==> src/rtl/ras_stack.sv <==
// Return-address stack: circular array with top-of-stack pointer, occupancy count,
// write-first registered top. Optional checkpoint/restore enabled by RAS_CKPT_EN.
module ras_stack #(
    parameter int unsigned DEPTH = 16,
    parameter int unsigned WIDTH = 32,
    parameter int unsigned OFS   = 0,
    parameter int unsigned INCR  = 0,
    localparam int unsigned PW   = $clog2(DEPTH),
    localparam int unsigned CW   = PW + 1
) (
    input  logic             clk,
    input  logic             rst,
    input  logic             push_i,
    input  logic [WIDTH-1:0] push_addr_i,
    input  logic             pop_i,
    input  logic             restore_i,
    input  logic [PW+CW-1:0] restore_ckpt_i,
    output logic [PW+CW-1:0] ckpt_o,
    output logic [WIDTH-1:0] top_o,
    output logic             top_valid_o,
    output logic             empty_o,
    output logic             full_o,
    output logic [CW-1:0]    count_o,
    output logic             overflow_o,
    output logic             underflow_o
);

    typedef logic [WIDTH-1:0] mem_t [DEPTH];

    function automatic mem_t init_mem();
        mem_t m;
        for (int unsigned i = 0; i < DEPTH; i++) begin
            m[PW'(i)] = WIDTH'(OFS + i * INCR);
        end
        return m;
    endfunction

    // Power-up contents only; neither reset nor restore ever clears the array.
    mem_t mem = init_mem();

    logic [PW-1:0] ptr_q, ptr_n;
    logic [CW-1:0] cnt_q, cnt_n;
    logic          wr_en;
    logic [PW-1:0] wr_idx;
    logic          chg;
    logic          ovf_n, unf_n;
    logic          full_c;

    assign full_c  = (cnt_q == CW'(DEPTH));
    assign full_o  = full_c;
    assign empty_o = (cnt_q == '0);
    assign count_o = cnt_q;

`ifdef RAS_CKPT_EN
    assign ckpt_o = {ptr_q, cnt_q};
`else
    assign ckpt_o = '0;
    wire unused_restore = ^{restore_i, restore_ckpt_i};
`endif

    // Next pointer/count and the single array write for this cycle.
    always_comb begin
        ptr_n  = ptr_q;
        cnt_n  = cnt_q;
        wr_en  = 1'b0;
        wr_idx = ptr_q;
        chg    = 1'b0;
        ovf_n  = 1'b0;
        unf_n  = 1'b0;
`ifdef RAS_CKPT_EN
        if (restore_i) begin
            {ptr_n, cnt_n} = restore_ckpt_i;
            chg            = 1'b1;
        end else
`endif
        if (push_i && pop_i) begin
            wr_en = 1'b1;
            chg   = 1'b1;
        end else if (push_i) begin
            ptr_n  = ptr_q + PW'(1);
            wr_idx = ptr_q + PW'(1);
            wr_en  = 1'b1;
            chg    = 1'b1;
            if (full_c) begin
                ovf_n = 1'b1;
            end else begin
                cnt_n = cnt_q + CW'(1);
            end
        end else if (pop_i) begin
            if (cnt_q == '0) begin
                unf_n = 1'b1;
            end else begin
                ptr_n = ptr_q - PW'(1);
                cnt_n = cnt_q - CW'(1);
                chg   = 1'b1;
            end
        end
    end

    always_ff @(posedge clk) begin
        if (!rst && wr_en) begin
            mem[wr_idx] <= push_addr_i;
        end
    end

    // Any write lands on the new top, so the pushed value bypasses the array.
    always_ff @(posedge clk) begin
        if (rst) begin
            ptr_q       <= '0;
            cnt_q       <= '0;
            top_o       <= '0;
            top_valid_o <= 1'b0;
            overflow_o  <= 1'b0;
            underflow_o <= 1'b0;
        end else begin
            ptr_q       <= ptr_n;
            cnt_q       <= cnt_n;
            top_valid_o <= (cnt_n != '0);
            overflow_o  <= ovf_n;
            underflow_o <= unf_n;
            if (chg) begin
                top_o <= wr_en ? push_addr_i : mem[ptr_n];
            end
        end
    end

endmodule
==> config.mk <==
export PLATFORM = ihp-sg13g2
export DESIGN_NAME = ras_stack
export DESIGN_NICKNAME = d
export VERILOG_FILES = /design/src/rtl/ras_stack.sv
export SDC_FILE = /design/constraint.sdc
export NUM_CORES = 1
export LEC_CHECK = 0
export ABC_CLOCK_PERIOD_IN_PS = 5000
export BUFFER_PORTS_ARGS = -buffer_cell sg13g2_buf_2
export CORE_AREA = 18 18 412 415
export CTS_CLUSTER_DIAMETER = 150
export CTS_CLUSTER_SIZE = 5
export DETAILED_ROUTE_END_ITERATION = 16
export DIE_AREA = 0 0 430 433
export PLACE_DENSITY = 0.53
export SLEW_MARGIN = 10
export SYNTH_ARGS = -nofsm -noshare
export SYNTH_HDL_FRONTEND = slang
export SYNTH_SLANG_ARGS = --single-unit
export TNS_END_PERCENT = 5
==> constraint.sdc <==
create_clock -name clk -period 5 [get_ports clk]
set_input_delay 0.75 -clock clk [delete_from_list [all_inputs] [get_ports clk]]
set_output_delay 0.75 -clock clk [all_outputs]
set_load 0.02 [all_outputs]
-- Word level (Yosys, flattened, before mapping)
Memories as Yosys holds them, arrays and structs flattened. A register that Yosys moved wholly into a read port is not among the register bits.
Index checks and enable logic that the tools add are counted.
- memories: 1
- register bits: 12
- output and inout bits: 51
- RAM bits: 512
- logic and storage cells: 41
- memories (memory ; words ; width ; rd ports ; clocked after Yosys merged registers in ; write ports ; line ; RTL):
    mem ; 16 ; 32 ; 1 ; 1 ; 1 ; 39 ; mem_t mem = init_mem();
- eq/ne operators: 1
- mux-type cells: 21
- bitwise operators: 2
- add/subtract/negate cells: 4
- reduce and logical (&&, ||, !) cells: 7
- operators with widths (operator ; number):
    $mux W5 ; 5
    $mux W4 ; 6
    $mux W1 ; 10
    $add A5 B1 Y5 const B ; 1
    $eq A5 B5 Y1 const B ; 1
    $logic_not A5 Y1 ; 1
    $reduce_bool A5 Y1 ; 1
    $sub A5 B1 Y5 const B ; 1
    $add A4 B1 Y4 const B ; 1
    $reduce_or A4 Y1 ; 1
    $sub A4 B1 Y4 const B ; 1
    $reduce_or A3 Y1 ; 1
    $logic_and A1 B1 Y1 ; 2
    $not A1 Y1 ; 2
    $logic_not A1 Y1 ; 1

-- Longest topological paths before layout
Gate-level depths: netlist of run 1.
- depth after elaboration: 6
- mapped depth: 14

-- Worst setup path after synthesis of run 1
OpenSTA, ideal clock, no wires.
- path kind: input to register
- start: input port pop_i
- end: register top_o[14] (read register of mem)
- cell stages on the path: 12
- data arrival time: 2076 ps
- path slack: 2803 ps
- data required time: 4879 ps
- cell sequence: buf_8 -> nor2b_2 -> buf_4 -> nand3_1 -> o21ai_1 -> xnor2_1 -> buf_8 -> buf_16 -> mux4_1 -> a22oi_1 -> nor2_1 -> or3_1
- word-level cells in the longest chain between the ends: 3
- ends and longest elaborated chain (item ; line ; RTL):
    start, declared ; 15 ; input logic pop_i,
    $mux W4 or $mux W1 (tied branches) ; 89 ; end else if (pop_i) begin
    $mux W4 or $mux W1 (tied branches) ; 79 ; end else if (push_i) begin
    $mux W4 or $mux W1 (tied branches) ; 76 ; if (push_i && pop_i) begin
    end, declared ; 19 ; output logic [WIDTH-1:0] top_o,
Several ways; a longest one is shown, not always the timed one.
A chain may end at the register's enable or synchronous reset.

-- Final worst setup path of run 1
- start: input port push_i
- end: register top_o[23] (read register of mem)
- word-level cells in the longest chain between the ends: 2
- ends and longest elaborated chain (item ; line ; RTL):
    start, declared ; 13 ; input logic push_i,
    $mux W4, or another cell as far along ; 79 ;
    $mux W4 or $mux W1 (tied branches) ; 76 ;
Several ways; a longest one is shown, not always the timed one.

==> results.sh, run 1 <==
export IMPL_outcome="finished with violations"
export IMPL_violations="max-fanout violations"
export IMPL_pwr_density_cell_nw_per_um2=246
export IMPL_fin_worst_skew_ps=12.7
export IMPL_place_hpwl_um=76800
export IMPL_ctsHoldBuffers=0
export IMPL_netlist_area_um2=49300
export IMPL_finalMaxSlewViolations=0
export IMPL_placed_cells=2875
export IMPL_rr_endpoint="top_o[13]$_SDFFE_PP0P_"
export IMPL_grt_pass1_vias=19474
export IMPL_port_buffers=77
export IMPL_whs_ps=278
export IMPL_max_clock_path_buffers=3
export IMPL_crit_type="input pin to register"
export IMPL_cts_tree="built"
export IMPL_vias=17774
export IMPL_clk_pin_slew_worst_paths_ps=20
export IMPL_yosys_area_share_simple_pct=9.98
export IMPL_gp_congestion=0.457
export IMPL_std_cell_rows=104
export IMPL_insertedDiodeCount=0
export IMPL_antenna_found_initial=1
export IMPL_stdcell_count=3006
export IMPL_fill_cells=9407
export IMPL_cp_arrival_ps=3660
export IMPL_start_kind="input pin"
export IMPL_ys_warn_count=1
export IMPL_worst_slew_pin_transition_ps=1030
export IMPL_synth_compound_area_share_pct=5.34
export IMPL_finalSetupViolations=0
export IMPL_die_w_um=430
export IMPL_cp_end_kind="register"
export IMPL_finalCriticalPeriod_ps=3430
export IMPL_worstRegToRegCells=10
export IMPL_via_per_inst=5.91
export IMPL_avgSynthCellArea_um2=21.9
export IMPL_synth_xor_xnor_area_share_pct=0.147
export IMPL_cts_setup_buffers=0
export IMPL_first_pass_iters=4
export IMPL_area_delta_synth_final_pct=19.6
export IMPL_routedWlPerCell_um=34.2
export IMPL_nets=3052
export IMPL_finalCritPeriodShare_pct=68.7
export IMPL_finalHoldViolCount=0
export IMPL_cts_buffers=129
export IMPL_rsz0062_at_grt="false"
export IMPL_taps=0
export IMPL_clk_latency_ps=360
export IMPL_cts_root_buffer_cell="buf_16"
export IMPL_ys_seq_elements=556
export IMPL_initial_core_util_pct=31.8
export IMPL_cts_sinks=556
export IMPL_fanout_violations=1
export IMPL_synthMuxAreaShare_pct=22.7
export IMPL_wl_um=103000
export IMPL_ant_nets=0
export IMPL_die_h_um=433
export IMPL_hold_class="register to register"
export IMPL_critPathLaunch="push_i"
export IMPL_drtIter0Drc=637
export IMPL_grt_pass1_wl_um=152000
export IMPL_path_max_fanout=8
export IMPL_io_pins=97
export IMPL_grt_start_max_net_pins=17
export IMPL_coreArea_um2=155000
export IMPL_synthFlopType="dfrbpq_1"
export IMPL_regToRegSetupSlack_ps=2050
export IMPL_grt_ovfl_total=0
export IMPL_ir_drop_mv=2.73
export IMPL_synthCells=2247
export IMPL_worstHoldPathCells=2
export IMPL_fmaxAchievable_mhz=291
export IMPL_yosysSeqAreaShare_pct=55.3
export IMPL_synth_cell_types=38
export IMPL_cellLeakagePower_nw=6360
export IMPL_layout_common_cells="dfrbpq_1 (556), tiehi (556), mux2_1 (482)"
export IMPL_cap_violations=0
export IMPL_drc=0
export IMPL_worstPathRequired_ps=5230
export IMPL_crit_end="top_o[23]$_SDFFE_PP0P_"
export IMPL_htreeDepth=4
export IMPL_synth_comb_area_leader="multiplexers"
export IMPL_die_area_um2=186000
export IMPL_slew_headroom_pct=59.1
export IMPL_tns_ps=0
export IMPL_drive_above_1_share_pct=8.82
export IMPL_grt_usage_pct=7.14
export IMPL_reg2reg_from="count_o[2]$_SDFF_PP0_"
export IMPL_cts_resized=0
[registers in the layout (all words and copies together), names as in the netlist]
register / cells
ptr_q: 4
underflow_o: 1
overflow_o: 1
count_o: 5
top_valid_o: 1
mem: 512
top_o: 32
[worst min path at each step]
stage / startpoint / slack [ps] / to
4_1_cts: mem[8][18]$_DFFE_PP_ / 280 / mem[8][18]$_DFFE_PP_
5_1_grt: mem[12][24]$_DFFE_PP_ / 290 / mem[12][24]$_DFFE_PP_
2_1_floorplan: mem[12][0]$_DFFE_PP_ / 260 / mem[12][0]$_DFFE_PP_
3_5_place_dp: mem[8][19]$_DFFE_PP_ / 280 / mem[8][19]$_DFFE_PP_
3_3_place_gp: mem[9][22]$_DFFE_PP_ / 270 / mem[9][22]$_DFFE_PP_
6_report: mem[8][18]$_DFFE_PP_ / 280 / mem[8][18]$_DFFE_PP_
[stage by stage]
stage | power [mW] | util (%) | instance area, um2 | setup WS (ps)
2_1_floorplan | 8.80 | - | 53400 | 2800
3_3_place_gp | 9.17 | 34.3 | 53000 | 1320
3_5_place_dp | 9.23 | 34.3 | 53000 | 1190
4_1_cts | 14.6 | 38.1 | 58900 | 1630
5_1_grt | 15.0 | 38.1 | 58900 | 1370
6_report | 14.5 | 38.1 | 58900 | 1570
[critical path, stage by stage]
cell and delay, ps:
buf_2 70, buf_1 210, nor2b_2 270, mux2_1 160, a21oi_1 240, nor2_1 400, buf_2 290, buf_1 210
buf_1 260, buf_1 290, mux2_1 230, nor2b_1 80, nor4_2 60, or3_1 140
[logic make-up after synthesis]
logic type / Yosys count
buf+inv: 326
flops: 556
xor+xnor: 5
mux: 546
other cells: 2
simple gates: 531
compound gates: 281
[metal layers]
| metal | up-vias | track usage [%] | wire length, um |
|---|---|---|---|
| Metal4 | 6 | 0.107 | 1640 |
| Metal1 | 9341 | - | - |
| Metal2 | 8205 | 16.5 | 53400 |
| Metal5 | - | 0 | 37 |
| Metal3 | 222 | 12.3 | 47700 |
[Yosys cell counts (2+ instances only)]
| cell | number | area share [%] |
|---|---|---|
| xnor2_1 | 5 | 0.15 |
| nand2b_1 | 5 | 0.092 |
| nor3_1 | 16 | 0.29 |
| a21o_1 | 3 | 0.077 |
| buf_16 | 7 | 0.64 |
| buf_1 | 147 | 2.2 |
| nand4_1 | 34 | 0.75 |
| buf_4 | 22 | 0.65 |
| or3_1 | 32 | 0.82 |
| and3_1 | 2 | 0.052 |
| nand2b_2 | 3 | 0.088 |
| nor2b_1 | 44 | 0.81 |
| mux4_1 | 64 | 4.9 |
| a22oi_1 | 36 | 0.79 |
| buf_8 | 27 | 1.3 |
| nor2b_2 | 2 | 0.052 |
| mux2_1 | 482 | 18 |
| a21oi_1 | 39 | 0.72 |
| nor4_1 | 5 | 0.11 |
| buf_2 | 54 | 0.99 |
| nand3b_1 | 2 | 0.052 |
| inv_2 | 3 | 0.044 |
| dfrbpq_1 | 556 | 55 |
| inv_1 | 65 | 0.72 |
| nand3_1 | 70 | 1.3 |
| nand2_1 | 138 | 2.0 |
| nor2_1 | 140 | 2.1 |
| and2_1 | 5 | 0.092 |
| nor4_2 | 29 | 1.3 |
| o21ai_1 | 202 | 3.7 |
[power breakdown]
part / switching (mW) / internal [mW]
clock: 1.58 / 3.74
sequential: 0.291 / 7.18
combinational: 0.829 / 0.874
[area by class of cell]
cell class,count,area (um2),area share (%)
clock buffer,130,5880,9.97
inverter,69,386,0.656
clock inverter,1,5.44,0.00924
multi-input combinational,1363,18800,31.9
sequential,556,27200,46.2
timing repair buffer,322,2510,4.26
tie,565,4100,6.96
Power figures use the tool's default switching activity.
==> run 2, diff against run 1 <==
ABC_CLOCK_PERIOD_IN_PS = 3600   (was 5000)
clock period = 3.6 ns   (was 5 ns; I/O delays follow)
==> run 2 against run 1 <==
  * The flow still finishes with violations (max-fanout violations)
  * Clock power increased by 39%
  * Design area is 0.49% higher
  * Register-to-register slack worse by 1300 ps
  * Worst hold slack improved by 0.71 ps
  * Combinational power is 40% higher
  * Core utilization rose by 0.19 points
  * Wire length fell by 0.23%
  * Cell count up 0.96%
  * Global-route usage hardly changed
  * Die area is the same
  * Critical path depth down 1
==> results.sh, run 2 (same netlist as run 1, synthesis figures left out) <==
export IMPL_finalMaxSlewViolations=0
export IMPL_finalWorstSetupSlack_ps=736
export IMPL_grt_pass1_vias=19322
export IMPL_ir_drop_mv=6.33
export IMPL_worst_slew_pin_transition_ps=738
export IMPL_start_kind="input pin"
export IMPL_final_cell_area_um2=59200
export IMPL_largest_reg_flops=512
export IMPL_nets=3081
export IMPL_largest_register="mem"
export IMPL_grt_ovfl_total=0
export IMPL_crit_type="input pin to register"
export IMPL_final_util_pct=38.3
export IMPL_slew_headroom_pct=70.6
export IMPL_cts_tree="built"
export IMPL_place_hpwl_um=77700
export IMPL_metal3_length_um=47400
export IMPL_die_h_um=433
export IMPL_fmaxAchievable_mhz=349
export IMPL_cts_buffers=129
export IMPL_stdcell_count=3035
export IMPL_pwr_density_cell_nw_per_um2=341
export IMPL_grt_pass1_wl_um=152000
export IMPL_wirelength_metal2_um=53800
export IMPL_fin_worst_skew_ps=9.57
export IMPL_cp_arrival_ps=3100
export IMPL_cp_end_kind="register"
export IMPL_metal4_length_um=1280
export IMPL_clk_latency_ps=350
export IMPL_grt_usage_pct=7.12
export IMPL_ctsHoldBuffers=0
export IMPL_drive_above_1_share_pct=9.42
export IMPL_violations="max-fanout violations"
export IMPL_area_delta_synth_final_pct=20.2
export IMPL_max_clock_path_buffers=3
export IMPL_post_place_ws_ps=360
export IMPL_finalHoldViolCount=0
export IMPL_routedWlPerCell_um=33.8
export IMPL_placed_cells=2904
export IMPL_drtIter0Drc=629
export IMPL_worstPathRequired_ps=3830
export IMPL_finalCriticalPeriod_ps=2860
export IMPL_rsz0062_at_grt="false"
export IMPL_via_per_inst=5.85
export IMPL_port_buffers=77
export IMPL_outcome="finished with violations"
export IMPL_path_max_fanout=8
export IMPL_cellLeakagePower_nw=6350
export IMPL_coreArea_um2=155000
export IMPL_dpl_cell_area_um2=53300
export IMPL_std_cell_rows=104
export IMPL_cts_setup_buffers=0
export IMPL_whs_ps=279
export IMPL_finalSetupViolations=0
export IMPL_first_pass_iters=4
export IMPL_taps=0
export IMPL_cts_root_buffer_cell="buf_16"
export IMPL_grt_start_max_net_pins=17
export IMPL_finalCritPeriodShare_pct=79.6
export IMPL_hold_class="register to register"
export IMPL_insertedDiodeCount=0
export IMPL_die_area_um2=186000
export IMPL_vias=17757
export IMPL_p_total_mw=20.2
export IMPL_cts_resized=0
export IMPL_htreeDepth=4
export IMPL_wl_um=103000
export IMPL_initial_core_util_pct=31.8
export IMPL_clk_pin_slew_worst_paths_ps=20
export IMPL_cap_violations=0
export IMPL_layout_common_cells="dfrbpq_1 (556), tiehi (556), mux2_1 (482)"
export IMPL_die_w_um=430
export IMPL_fanout_violations=1
export IMPL_antenna_found_initial=1
export IMPL_cts_sinks=556
export IMPL_gp_congestion=0.454
export IMPL_io_pins=97
export IMPL_drc=0
export IMPL_ant_nets=0
export IMPL_tns_ps=0
==> run 2: cell count changes in the layout (fill, tap and decap cells not counted) <==
cell   delta
buf_4     +2
buf_1     +8
buf_2    +17
buf_8     +2
==> run 2: metal layers <==
| layer | vias up | track usage, % | part of all wire, % |
|---|---|---|---|
| Metal1 | 9408 | - | - |
| Metal2 | 8161 | 16.6 | 52 |
| Metal3 | 186 | 12.2 | 46 |
| Metal4 | 2 | 0.0133 | 1.2 |
| Metal5 | - | 0 | 0.014 |
==> run 2: area by class of cell <==
cell class	instances	area [um2]
repair buffers	351	2800
clock buffers	130	5880
inverters	69	386
tie cells	565	4100
clock inverters	1	5.44
fillers	9352	95500
flip-flops and latches	556	27200
multi-input cells	1363	18800
==> run 2: power by group <==
| part | switching, mW | total (mW) | internal (mW) |
|---|---|---|---|
| logic | 1.15 | 2.38 | 1.23 |
| clock network | 2.20 | 7.41 | 5.20 |
| registers | 0.405 | 10.4 | 9.97 |
==> run 2: path summary, 6_finish.rpt <==
check                   startpoint                     end  slack [ps]  cells after the start
min           mem[9][27]$_DFFE_PP_    mem[9][27]$_DFFE_PP_         280                      2
max                         push_i  top_o[21]$_SDFFE_PP0P_         740                     13
min reg2reg   mem[9][27]$_DFFE_PP_    mem[9][27]$_DFFE_PP_         280                      2
max reg2reg  count_o[2]$_SDFF_PP0_  top_o[21]$_SDFFE_PP0P_         780                     11
==> run 2: critical path, cell delays in order <==
cell	delay, ps
buf_2	70
buf_1	140
nor2b_2	160
mux2_1	150
a21oi_1	70
buf_1	180
nor2_1	610
buf_1	350
buf_1	300
mux2_1	220
nor2_1	90
nor4_2	70
or3_1	140
==> run 3, diff against run 2 <==
ABC_CLOCK_PERIOD_IN_PS = 2700   (was 3600)
clock period = 2.7 ns   (was 3.6 ns; I/O delays follow)
==> run 3 against run 2 <==
  * The flow still finishes with violations (max-fanout violations)
  * Setup slack got worse by 410 ps
  * Non-clock buffer count rose by 14
  * Cell count rose by 0.46%
  * Sequential cell count did not move
  * Sequential power rose by 33%
  * Die area did not move
  * Clock power rose by 34%
  * Via count rose by 0.92%
  * Critical path depth fell by 2
  * Combinational power rose by 37%
  * Sequential share of layout area fell by 0.29 points
  * Critical path type is now register to register
  * Largest power group unchanged
  * Clock-buffer cell count did not move
==> results.sh, run 3 (same netlist as run 1, synthesis figures left out) <==
export IMPL_outcome="finished with violations"
export IMPL_violations="max-fanout violations"
export IMPL_fill_cells=9319
export IMPL_htreeDepth=4
export IMPL_drive_above_1_share_pct=10.5
export IMPL_ant_nets=0
export IMPL_critPathMaxStageDelay_ps=350
export IMPL_worstRegToRegCells=11
export IMPL_cap_violations=0
export IMPL_coreArea_um2=155000
export IMPL_drtIter0Drc=791
export IMPL_worstHoldStart="mem[9][21]$_DFFE_PP_"
export IMPL_finalCriticalPeriod_ps=2370
export IMPL_drc=0
export IMPL_cts_root_buffer_cell="buf_16"
export IMPL_io_pins=97
export IMPL_insertedDiodeCount=0
export IMPL_placed_cells=2918
export IMPL_layout_common_cells="dfrbpq_1 (556), tiehi (556), mux2_1 (482)"
export IMPL_nets=3095
export IMPL_critPathMostFrequentCell="buf_1"
export IMPL_pwr_density_cell_nw_per_um2=453
export IMPL_p_seq_share_pct=51.3
export IMPL_metal4_length_um=1110
export IMPL_first_pass_iters=4
export IMPL_vias=17921
export IMPL_reg2reg_from="count_o[2]$_SDFF_PP0_"
export IMPL_p_switching_mw=5.08
export IMPL_power_frac_comb_pct=12.1
export IMPL_switching_share_pct=18.8
export IMPL_regToRegSetupSlack_ps=330
export IMPL_grt_pass1_wl_um=155000
export IMPL_grt_usage_pct=7.30
export IMPL_largest_reg_flops=512
export IMPL_ctsHoldBuffers=0
export IMPL_gp_congestion=0.451
export IMPL_rr_endpoint="top_o[13]$_SDFFE_PP0P_"
export IMPL_wl_um=105000
export IMPL_worstHoldPathCells=2
export IMPL_place_hpwl_um=78600
export IMPL_whs_ps=280
export IMPL_cts_sinks=556
export IMPL_path_max_fanout=8
export IMPL_rsz0062_at_grt="false"
export IMPL_finalSetupViolations=0
export IMPL_hold_class="register to register"
export IMPL_cts_tree="built"
export IMPL_cp_end_kind="register"
export IMPL_internal_power_mw=21.9
export IMPL_worstPathRequired_ps=2930
export IMPL_crit_type="register to register"
export IMPL_wirelength_metal2_um=55700
export IMPL_fanout_violations=1
export IMPL_whs_endpoint="mem[9][21]$_DFFE_PP_"
export IMPL_via_per_inst=5.88
export IMPL_cp_num_buf_inv=3
export IMPL_taps=0
export IMPL_port_buffers=77
export IMPL_worst_slew_pin_transition_ps=668
export IMPL_std_cell_rows=104
export IMPL_pwr_share_clk_pct=36.7
export IMPL_crit_family="simple AND/OR/NAND/NOR gates"
export IMPL_finalMaxSlewViolations=0
export IMPL_clk_latency_ps=350
export IMPL_die_w_um=430
export IMPL_cp_arrival_ps=2610
export IMPL_antenna_found_initial=1
export IMPL_routedWlPerCell_um=34.5
export IMPL_cp_cell_sequence="nor3_2 -> nand2_2 -> a21oi_2 -> xnor2_1 -> buf_8 -> buf_1 -> buf_1 -> nand4_1 -> nand3_1 -> nor4_2 -> or3_1"
export IMPL_start_kind="register"
export IMPL_area_delta_synth_final_pct=20.9
export IMPL_slew_headroom_pct=73.4
export IMPL_grt_start_max_net_pins=17
export IMPL_clk_pin_slew_worst_paths_ps=20
export IMPL_grt_ovfl_total=0
export IMPL_finalHoldViolCount=0
export IMPL_fin_worst_skew_ps=8.57
export IMPL_cts_buffers=129
export IMPL_finalCritPeriodShare_pct=88.0
export IMPL_tns_ps=0
export IMPL_cts_resized=0
export IMPL_initial_core_util_pct=31.8
export IMPL_cellLeakagePower_nw=6330
export IMPL_cpMaxStageDelayCell="xnor2_1"
export IMPL_fmaxAchievable_mhz=421
export IMPL_die_h_um=433
export IMPL_ir_drop_mv=9.66
export IMPL_die_area_um2=186000
export IMPL_cts_setup_buffers=0
export IMPL_stdcell_count=3049
export IMPL_metal3_length_um=48200
export IMPL_largest_register="mem"
export IMPL_max_clock_path_buffers=3
export IMPL_grt_pass1_vias=19540
==> run 3: cell types whose count changed in the layout (fill, tap and decap cells not counted) <==
cell and change:
buf_1 -19, buf_2 +9, buf_4 +15, buf_8 +9
==> run 3: final cells by class <==
cell class / instances / area [um2] / area share, %
sequential: 556 / 27200 / 45.7
multi-input combinational: 1363 / 18800 / 31.6
clock buffer: 130 / 5880 / 9.86
tie: 565 / 4100 / 6.88
timing repair buffer: 365 / 3170 / 5.33
inverter: 69 / 386 / 0.649
clock inverter: 1 / 5.44 / 0.00914
==> run 3: worst max-delay path by stage <==
stage	to	cells after the start	from
6_report	top_o[13]$_SDFFE_PP0P_	11	count_o[2]$_SDFF_PP0_
4_1_cts	top_o[24]$_SDFFE_PP0P_	11	count_o[2]$_SDFF_PP0_
3_3_place_gp	mem[5][10]$_DFFE_PP_	10	push_i
3_5_place_dp	mem[5][10]$_DFFE_PP_	10	push_i
5_1_grt	top_o[24]$_SDFFE_PP0P_	11	count_o[2]$_SDFF_PP0_
2_1_floorplan	top_o[14]$_SDFFE_PP0P_	12	pop_i
==> run 3: power by group through the flow <==
stage / clock, mW / combinational (mW) / sequential (mW)
after floorplan: 0 / 2.54 / 13.8
after detailed placement: 0 / 3.26 / 13.9
after CTS: 9.98 / 3.29 / 13.9
after global placement: 0 / 3.23 / 13.9
final: 9.91 / 3.26 / 13.8
after global routing: 10.3 / 3.58 / 14.0
==> run 3: worst register-to-register path: stages (launching register included) <==
cell and delay, ps:
dfrbpq_1 230, nor3_2 250, nand2_2 220, a21oi_2 100
xnor2_1 350, buf_8 200, buf_1 120, buf_1 210
nand4_1 260, nand3_1 120, nor4_2 50, or3_1 150
==> run 3: through the flow <==
step / util [%] / setup WS [ps] / area [um2] / power, mW
final: 38.5 / 325 / 59600 / 27.0
after global routing: 38.5 / 199 / 59600 / 27.9
after CTS: 38.5 / 360 / 59600 / 27.1
after detailed placement: 34.7 / -28.4 / 53700 / 17.2
after global placement: 34.7 / 79.1 / 53700 / 17.1
after floorplan: - / 848 / 53400 / 16.3
==> run 3: layer usage <==
metal / vias to the layer above / global-route usage [%] / share of wire, %
Metal2: 8325 / 17.2 / 53
Metal4: 7 / 0.0422 / 1.1
Metal3: 162 / 12.4 / 46
Metal5: - / 0.0402 / 0.16
Metal1: 9427 / - / -
